File: src/rtl/threetoeight_buf.sv
`default_nettype none
// ============================================================================
//  Module   : threetoeight_buf
//  Purpose  : Buffered 3-to-8 decoder. Binary codes are accepted on a
//             valid/ready input handshake and queued in a DEPTH-entry FIFO.
//             Each code is presented in order as a registered one-hot word
//             on a valid/ready output handshake.
//  Ports    : clk        - rising-edge clock
//             rst_n      - synchronous reset, active low
//             in         - 3-bit binary code
//             in_valid   - in carries a code to transfer
//             in_ready   - block accepts a code this cycle
//             out        - one-hot decode of head code, zero when idle
//             out_valid  - out holds a word
//             out_ready  - consumer takes out this cycle
//             count      - FIFO occupancy, not counting the output register
//  Revision : 1.0 - initial release
// ============================================================================
module threetoeight_buf #(
    parameter int DEPTH = 4
) (
    input  logic                     clk,
    input  logic                     rst_n,
    input  logic [2:0]               in,
    input  logic                     in_valid,
    output logic                     in_ready,
    output logic [7:0]               out,
    output logic                     out_valid,
    input  logic                     out_ready,
    output logic [$clog2(DEPTH):0]   count
);

    localparam int              c_PTR_W = $clog2(DEPTH);
    localparam int              c_CNT_W = c_PTR_W + 1;
    localparam [c_CNT_W-1:0]    c_FULL  = c_CNT_W'(DEPTH);

    logic [2:0]          r_mem [DEPTH];
    logic [c_PTR_W-1:0]  r_wr_ptr;
    logic [c_PTR_W-1:0]  r_rd_ptr;
    logic [c_CNT_W-1:0]  r_count;
    logic [7:0]          r_out;
    logic                r_out_valid;

    logic                w_push;
    logic                w_load;
    logic                w_clear;
    logic [7:0]          w_dec;

    // in_ready depends on count alone; a load in the same cycle does not
    // open a slot early.
    assign in_ready = (r_count < c_FULL);
    assign w_push   = in_valid && in_ready;

    // The output register refills whenever it is empty or being drained.
    assign w_load   = (r_count != '0) && (!r_out_valid || out_ready);

    // Drained with nothing queued behind it: the word goes away.
    assign w_clear  = r_out_valid && out_ready && (r_count == '0);

    assign w_dec    = 8'd1 << r_mem[r_rd_ptr];

    // Storage array carries no reset; occupancy and pointers define validity.
    always_ff @(posedge clk) begin
        if (w_push) begin
            r_mem[r_wr_ptr] <= in;
        end
    end

    always_ff @(posedge clk) begin
        if (!rst_n) begin
            r_wr_ptr <= '0;
        end else if (w_push) begin
            r_wr_ptr <= r_wr_ptr + 1'b1;
        end
    end

    always_ff @(posedge clk) begin
        if (!rst_n) begin
            r_rd_ptr <= '0;
        end else if (w_load) begin
            r_rd_ptr <= r_rd_ptr + 1'b1;
        end
    end

    always_ff @(posedge clk) begin
        if (!rst_n) begin
            r_count <= '0;
        end else begin
            case ({w_push, w_load})
                2'b10:   r_count <= r_count + 1'b1;
                2'b01:   r_count <= r_count - 1'b1;
                default: r_count <= r_count;
            endcase
        end
    end

    always_ff @(posedge clk) begin
        if (!rst_n) begin
            r_out       <= 8'b0;
            r_out_valid <= 1'b0;
        end else if (w_load) begin
            r_out       <= w_dec;
            r_out_valid <= 1'b1;
        end else if (w_clear) begin
            r_out       <= 8'b0;
            r_out_valid <= 1'b0;
        end
    end

    assign out       = r_out;
    assign out_valid = r_out_valid;
    assign count     = r_count;

endmodule
`default_nettype wire
File: config.mk
export PLATFORM = asap7
export DESIGN_NAME = threetoeight_buf
export DESIGN_NICKNAME = d
export VERILOG_FILES = /design/src/rtl/threetoeight_buf.sv
export SDC_FILE = /design/constraint.sdc
export NUM_CORES = 1
export LEC_CHECK = 0
export ABC_AREA = 1
export ABC_CLOCK_PERIOD_IN_PS = 265
export BUFFER_PORTS_ARGS = -buffer_cell BUFx2_ASAP7_75t_R
export CORE_UTILIZATION = 25
export CORNER = BC
export DETAILED_ROUTE_END_ITERATION = 10
export PLACE_DENSITY_LB_ADDON = 0.3
export SETUP_SLACK_MARGIN = 50.0
export SLEW_MARGIN = 30
export SYNTH_ARGS = -nofsm -noshare
export SYNTH_HDL_FRONTEND = slang
export SYNTH_SLANG_ARGS = --single-unit
File: constraint.sdc
# times in ps, capacitances in fF
create_clock -name clk -period 265 [get_ports clk]
set_input_delay 13.25 -clock clk [delete_from_list [all_inputs] [get_ports clk]]
set_output_delay 13.25 -clock clk [all_outputs]
set_load 3 [all_outputs]
==> results.cfg, run 1 <==
[synth]
synth_seq_area_share_pct = 38.8
syn-instance-count = 174
synth_area_per_cell_um2 = 0.130
synth-seq-cells = 30
synth_nets = 181
ys_types = 23
ys.warnings.count = 1
syn_area_um2 = 22.6

[global_route]
grt-ovfl-total = 0
grt_usage_pct = 3.31
grt_pass1_wl_um = 569
grt_max_degree = 12
grt_pass1_vias = 1301

[floorplan]
core_area_um2 = 86.8
rows = 34
die_w_um = 11.5
die-height_um = 11.5
die_area_um2 = 132
start_util_pct = 26.0
io_pins = 20

[layout]
antennaDiodeCount = 0
syn_to_final_growth_pct = 19.1
fin_area_um2 = 26.9
final_net_count = 207
layout-drive-gt1-share_pct = 29.9

[cts]
clkSinkCount = 30
cts_buffers = 5
cts_tree = built
cts_root_buffer = BUFx2
cts_max_level = 2
cts_buffer_depth = 2
clk_latency_ps = 37
path_clk_slew_ps = 23
cts_setup_buffers = 0

[flow_run]
maxCapViolCount = 0

[power_and_ir_drop]
p_sw_share_pct = 43.3
ir_drop_mv = 5.56
p_int_w = 0.000626
p_per_area_nw_per_um2 = 41000
switchingPower_w = 0.000477
combPwrFrac_pct = 49.3
p_leak_nw = 15.5
power_frac_seq_pct = 34.9
power.share.clock_pct = 15.7

[place]
routabilityCongestion = 0.517
io_buffers = 19
dpl.hpwl_um = 262
place_area_um2 = 25.4
place_ws_ps = 92.4

[detailed_routing]
wl_m2_um = 151
routed_via_density = 4.90
wire_per_inst_um = 1.20
vias = 1317
wl_m3_um = 138
drc = 0
wl_m4_um = 16
dr.pass1.iters = 2
first_iter_violations = 25
ant_nets = 0
drt-total-wl_um = 322

[sta]
setup-violations-final = 0
worstMarginPinSlew_ps = 95.9
finalClockSkew_ps = 2.72
finalHoldViolCount = 0
slew_headroom_pct = 70.0
max_clock_freq_mhz = 5830
fin_tns_setup_ps = 0
worst_slack_ps = 93.6
period_needed_ps = 171
rsz0062_at_grt = false
min_period_over_period_pct = 64.7
drv_slew = 0

[setup_path]
reg2regPathDepth = 7
cp-end-kind = register
worst-r2r-setup-slack_ps = 94
worstReg2RegEnd = out[4]
start_kind = register
cp.required_ps = 290
crit_fanout = 7
arrival_ps = 196
worstSetupPathType = register to register

[min_path]
min_path_type = input pin to register
hold_depth = 3
holdPathEnd = r_mem[2][1]
min_from = in[1]

[status]
status = complete, no violations
[metal layers]
metal	vias to the layer above	global-route usage, %	share of wire, %
M7	-	0	0
M6	0	0	0
M5	0	1.73	4.7
M4	14	1.43	5.0
M3	36	5.56	43
M2	671	7.74	47
M1	596	-	-
[cell type report]
class	count	area (µm²)
Timing Repair Buffer	24	1.75
Tap cell	68	1.98
Multi-Input combinational cell	117	12.2
Inverter	22	1.08
Clock buffer	8	1.15
Fill cell	424	59.9
Sequential cell	30	8.75
[per-stage QoR]
stage / power [W] / std cells / util (%) / hold WS, ps
floorplan: 0.000900 / 174 / - / 16.8
global placement: 0.000941 / 256 / 29.2 / 33.3
detailed placement: 0.000941 / 256 / 29.2 / 33.6
CTS: 0.00111 / 269 / 31.0 / 2.22
global route: 0.00115 / 269 / 31.0 / 0.933
finish: 0.00110 / 269 / 31.0 / 2.92
[power by group through the flow]
stage	Clock [W]	Sequential, W	Combinational [W]
2_1_floorplan	0	0.000373	0.000527
3_3_place_gp	0	0.000394	0.000547
3_5_place_dp	0	0.000393	0.000548
4_1_cts	0.000177	0.000386	0.000551
5_1_grt	0.000182	0.000391	0.000575
6_report	0.000174	0.000385	0.000544
[flip-flops by register name (all words and copies together) (netlist names), named ones only]
| name | cells |
|---|---|
| out_valid | 1 |
| count | 3 |
| out | 8 |
| r_mem | 12 |
| r_wr_ptr | 2 |
| r_rd_ptr | 2 |
[layout by cell type, fill, tap and decap left out, drive strengths merged]
cell,n
NOR3,1
AO21,10
DFFHQN,30
NAND3,2
INV,22
NAND2,27
OR3,1
AND2,3
AOI21,12
AND3,2
NOR2,38
OAI21,9
OAI22,2
OA21,10
BUF,32
[cell families (layout without fill, tap and decap cells)]
kind of cell	Yosys count	count (layout)	synth area share, %
and+or+nand+nor	74	74	33.3
AOI/OAI and AO/OA	43	43	20.5
DFF	30	30	38.8
buffers and inverters	27	54	7.36
[worst max-delay path: stages, from the launching register on]
cell,delay (ps)
DFFHQNx1,67
INVx5,18
NOR2x1,16
NOR2x1,11
NOR2x1,13
NOR2x1,14
NAND2x1,9
AOI21x1,9
[cell usage after synthesis]
| cell type | instances | area share [%] |
|---|---|---|
| NOR2x1 | 35 | 14 |
| DFFHQNx1 | 30 | 39 |
| NAND2x1 | 22 | 8.5 |
| INVx1 | 17 | 3.3 |
| AOI21x1 | 12 | 6.2 |
| AO21x1 | 10 | 3.9 |
| OA21x2 | 10 | 4.5 |
| OAI21x1 | 9 | 4.7 |
| NAND2x2 | 5 | 3.2 |
| INVx2 | 4 | 1.0 |
| BUFx6f | 3 | 1.9 |
| NOR2x2 | 3 | 1.9 |
| AND2x4 | 2 | 1.3 |
| BUFx2 | 2 | 0.65 |
| OAI22x1 | 2 | 1.3 |
| AND2x2 | 1 | 0.39 |
| AND3x1 | 1 | 0.39 |
| AND3x4 | 1 | 0.90 |
| INVx5 | 1 | 0.45 |
| NAND3x1 | 1 | 0.71 |
| NAND3x2 | 1 | 1.3 |
| NOR3x1 | 1 | 0.71 |
| OR3x1 | 1 | 0.39 |
[timing repair]
action	CTS	global route
hold buffers	5	0
endpoints found under the hold margin	18	0
resized for setup	0	0
[worst max-delay path by stage]
stage	start	endpoint	slack (ps)	cells past startpoint
floorplan	count[2]	count[0]	104	7
finish	register	out[4]	94	7
detailed placement	count[2]	count[0]	92	6
global placement	count[2]	count[0]	94	6
global route	register	out[4]	87	7
CTS	register	out[4]	93	7
(Power assumes the default switching activity.)
==> run 2: changes to the inputs <==
Settings changed: ABC_CLOCK_PERIOD_IN_PS 265 to 180.
Clock period 265 ps to 180 ps, I/O delays scaled along.
==> results.cfg, run 2 (same netlist as run 1, synthesis figures left out) <==
[detailed_routing]
vias = 1412
ant_nets = 0
wl_m2_um = 161
dr.pass1.iters = 2
wl_m3_um = 157
first_iter_violations = 13
wire_per_inst_um = 1.22
routed_via_density = 4.92
drc = 0
wl_m4_um = 17
drt-total-wl_um = 350

[global_route]
grt_pass1_wl_um = 603
grt_pass1_vias = 1409
grt_usage_pct = 3.50
grt-ovfl-total = 0
grt_max_degree = 12

[sta]
finalClockSkew_ps = 3.02
fin_tns_setup_ps = 0
drv_slew = 0
finalHoldViolCount = 0
whs_ps = 2.00
min_period_over_period_pct = 84.8
slew_headroom_pct = 70.3
worstMarginPinSlew_ps = 95.1
rsz0062_at_grt = true
setup-violations-final = 0
period_needed_ps = 153
worst_slack_ps = 27.4
max_clock_freq_mhz = 6550

[setup_path]
start_kind = register
cp-end-kind = register
crit_fanout = 8
cp.required_ps = 205
reg2regPathDepth = 5
cpPeakStageDelay_ps = 55
worstSetupPathType = register to register
arrival_ps = 178
critPathSlowestCell = DFFHQNx2
cp_cell_sequence = NAND3x2, NAND2x2, OA21x2, NAND2x1, AOI21x1

[floorplan]
start_util_pct = 26.0
die_area_um2 = 132
die-height_um = 11.5
io_pins = 20
die_w_um = 11.5
rows = 34
core_area_um2 = 86.8

[layout]
largest_reg_flops = 12
multi_input_area_um2 = 12.3
seqCellArea_um2 = 8.81
final_net_count = 225
utilization_pct = 32.7
syn_to_final_growth_pct = 25.8
layout-drive-gt1-share_pct = 38.8
layout_common_cells = NOR2x1 (34), BUFx2 (28), DFFHQNx1 (26)
final_common_cell = NOR2x1
antennaDiodeCount = 0
regMostFlops = r_mem
fillCellCount = 438

[cts]
path_clk_slew_ps = 23
clk_latency_ps = 37
cts_buffer_depth = 2
cts_buffers = 5
cts_root_buffer = BUFx2
cts_max_level = 2
clkSinkCount = 30
cts_tree = built

[min_path]
hold_depth = 4
min_path_type = input pin to register

[place]
routabilityCongestion = 0.524
place_ws_ps = 16.5
dpl.hpwl_um = 276
io_buffers = 19

[status]
status = complete, no violations

[power_and_ir_drop]
ir_drop_mv = 9.66
p_per_area_nw_per_um2 = 59000
fin_total_pwr_w = 0.00168
p_leak_nw = 17.3

[flow_run]
maxCapViolCount = 0
## run 2: cell types whose count changed in the layout (fill, tap and decap cells not counted), sizes merged
cell | before | now
INV | 22 | 24
BUF | 32 | 48
## run 2: metal layers
metal / vias to the layer above / track usage, % / part of all wire (%)
M2: 735 / 8.21 / 46
M1: 632 / - / -
M7: - / 0 / 0
M4: 14 / 1.32 / 4.9
M5: 0 / 1.51 / 4.0
M3: 31 / 6.24 / 45
M6: 0 / 0 / 0
## run 2: path summary, 6_finish.rpt
kind | start | end | slack (ps)
hold reg to reg | out[6] | out[6] | 45
hold / removal | rst_n | count[2] | 2
setup reg to reg | count[0] | out[7] | 27
setup / recovery | count[0] | out[7] | 27
## run 2: repair_timing
action / 4_1_cts / 5_1_grt
gates resized for setup: 8 / 8
setup buffers: 9 / 3
cloned: 0 / 0
hold buffers: 7 / 0
endpoints found under the setup margin: 33 / 34
hold endpoints to repair: 18 / 0
pin swaps: 18 / 9
## run 2: through the flow
stage | area [µm²] | cells
after detailed placement | 25.8 | 260
final | 28.4 | 287
after global placement | 25.8 | 260
after CTS | 27.9 | 284
after global routing | 28.4 | 287
after floorplan | 22.6 | 174
## run 2: final cells by class
class / count / share of cell area (%)
multi-input cells: 117 / 43.3
clock buffers: 6 / 1.69
repair buffers: 42 / 12.6
clock inverters: 2 / 0.513
inverters: 22 / 3.95
well taps: 68 / 6.98
flip-flops and latches: 30 / 31.0
## run 2: power by group
group	total, W	switching (W)	internal (W)
combinational	0.000967	0.000541	0.000427
sequential	0.000558	0.000107	0.000451
clock	0.000151	0.0000944	0.0000567
## run 2: worst max-delay path: cells and delay by family, from the launching register on
family | cells | cell delay, ps
compound gates | 2 | 39
simple gates | 3 | 42
flops | 1 | 55
==> run 3: changes to the inputs <==
Settings changed: ABC_CLOCK_PERIOD_IN_PS 180 to 120.
Clock period 180 ps to 120 ps, I/O delays scaled along.
==> results.cfg, run 3 (same netlist as run 1, synthesis figures left out) <==
[cts]
clk_latency_ps = 37
cts_buffers = 5
cts_buffer_depth = 2
clkSinkCount = 30
cts_tree = built
cts_root_buffer = BUFx2
cts_max_level = 2
path_clk_slew_ps = 23

[sta]
rsz0062_at_grt = true
setup-violations-final = 34
drv_slew = 0
period_needed_ps = 151
finalHoldViolCount = 0
slew_headroom_pct = 88.8
worstMarginPinSlew_ps = 35.7
max_clock_freq_mhz = 6630
min_period_over_period_pct = 126
worst_slack_ps = -30.8
finalClockSkew_ps = 2.92

[detailed_routing]
wire_per_inst_um = 1.10
ant_nets = 0
drc = 0
drt-total-wl_um = 360
vias = 1575
first_iter_violations = 10
dr.pass1.iters = 2
routed_via_density = 4.80

[floorplan]
start_util_pct = 26.0
die_area_um2 = 132
die-height_um = 11.5
core_area_um2 = 86.8
die_w_um = 11.5
io_pins = 20
rows = 34

[power_and_ir_drop]
power_frac_seq_pct = 27.2
p_int_w = 0.00175
p_sw_share_pct = 40.1
fin_total_pwr_w = 0.00292
power.share.clock_pct = 10.6
p_per_area_nw_per_um2 = 89300
p_leak_nw = 21.8
combPwrFrac_pct = 62.1
ir_drop_mv = 16.6
switchingPower_w = 0.00117

[setup_path]
worstSetupPathType = register to register
cp.required_ps = 148
arrival_ps = 178
cp-end-kind = register
start_kind = register
crit_fanout = 8

[layout]
final_cells = 328
antennaDiodeCount = 0
layout-drive-gt1-share_pct = 47.7
fillCellCount = 438
final_common_cell = BUFx3
syn_to_final_growth_pct = 45.2
layout_common_cells = BUFx3 (60), NOR2x1 (35), DFFHQNx1 (28)
regMostFlops = r_mem
largest_reg_flops = 12
fin_area_um2 = 32.8
final_net_count = 266

[place]
place_area_um2 = 28.7
routabilityCongestion = 0.497
post-place-cells = 292
io_buffers = 19
dpl.hpwl_um = 288

[global_route]
grt_pass1_wl_um = 642
grt_usage_pct = 3.71
grt_max_degree = 11
grt-ovfl-total = 0
grt_pass1_vias = 1525

[min_path]
min_path_type = input pin to register

[status]
violations = setup timing
status = finished, violations left

[flow_run]
maxCapViolCount = 0
[run 3: changes by cell type in the layout (fill, tap and decap cells not counted)]
cell      previous run  this run
BUFx12               0         2
BUFx2               28        18
BUFx3               15        60
BUFx4f               1         2
BUFx6f               4         8
DFFHQNx1            26        28
DFFHQNx2             4         2
INVx2                3         2
NAND3x1              1         0
NAND3x2              1         2
NOR2x1              34        35
NOR2x2               4         3
[run 3: power groups by stage]
stage / Clock (W) / Sequential [W] / Combinational [W]
2_1_floorplan: 0 / 0.000829 / 0.00118
3_3_place_gp: 0 / 0.000815 / 0.00159
3_5_place_dp: 0 / 0.000814 / 0.00159
4_1_cts: 0.000318 / 0.000798 / 0.00180
5_1_grt: 0.000329 / 0.000807 / 0.00190
6_report: 0.000311 / 0.000797 / 0.00182
[run 3: repair_timing]
item / CTS / global route
hold buffers: 7 / 0
endpoints found under the setup margin: 43 / 43
setup buffers: 15 / 6
resized for setup: 27 / 0
pin swaps: 20 / 4
hold endpoints to repair: 18 / 0
[run 3: layer usage]
layer	global-route usage (%)	routed length, µm
M5	1.51	13
M7	0	0
M4	1.49	18
M2	8.53	170
M3	6.75	158
M6	0	0
[run 3: path summary, 6_finish.rpt]
path | slack (ps) | endpoint | startpoint | depth (start not counted)
setup / recovery | -31 | out[1] | count[2] | 6
hold / removal | 4 | r_wr_ptr[0] | in_valid | 4
setup reg to reg | -31 | out[1] | count[2] | 6
hold reg to reg | 50 | register | r_rd_ptr[1] | 3
[run 3: final cells by class]
class	count	area (µm²)	share of cell area (%)
Multi-Input combinational cell	117	12.4	37.7
Sequential cell	30	8.78	26.8
Timing Repair Buffer	83	7.60	23.2
Tap cell	68	1.98	6.05
Inverter	22	1.14	3.47
Clock buffer	7	0.831	2.54
Clock inverter	1	0.0729	0.223
[run 3: critical path: stages, from the launching register on]
cell,delay (ps)
DFFHQNx1,42
BUFx3,18
NAND3x2,10
NAND2x2,17
OA21x2,31
NAND2x1,11
AOI21x1,9
[run 3: through the flow]
step | TNS, ps | util (%) | setup slack, ps | hold slack [ps]
finish | -724 | 37.8 | -30.8 | 3.73
global route | -925 | 37.8 | -37.7 | 4.01
CTS | -722 | 37.2 | -30.2 | 3.72
detailed placement | -725 | 33.1 | -33.4 | 26.2
global placement | -703 | 33.1 | -31.9 | 26.1
floorplan | -947 | - | -38.1 | 9.58
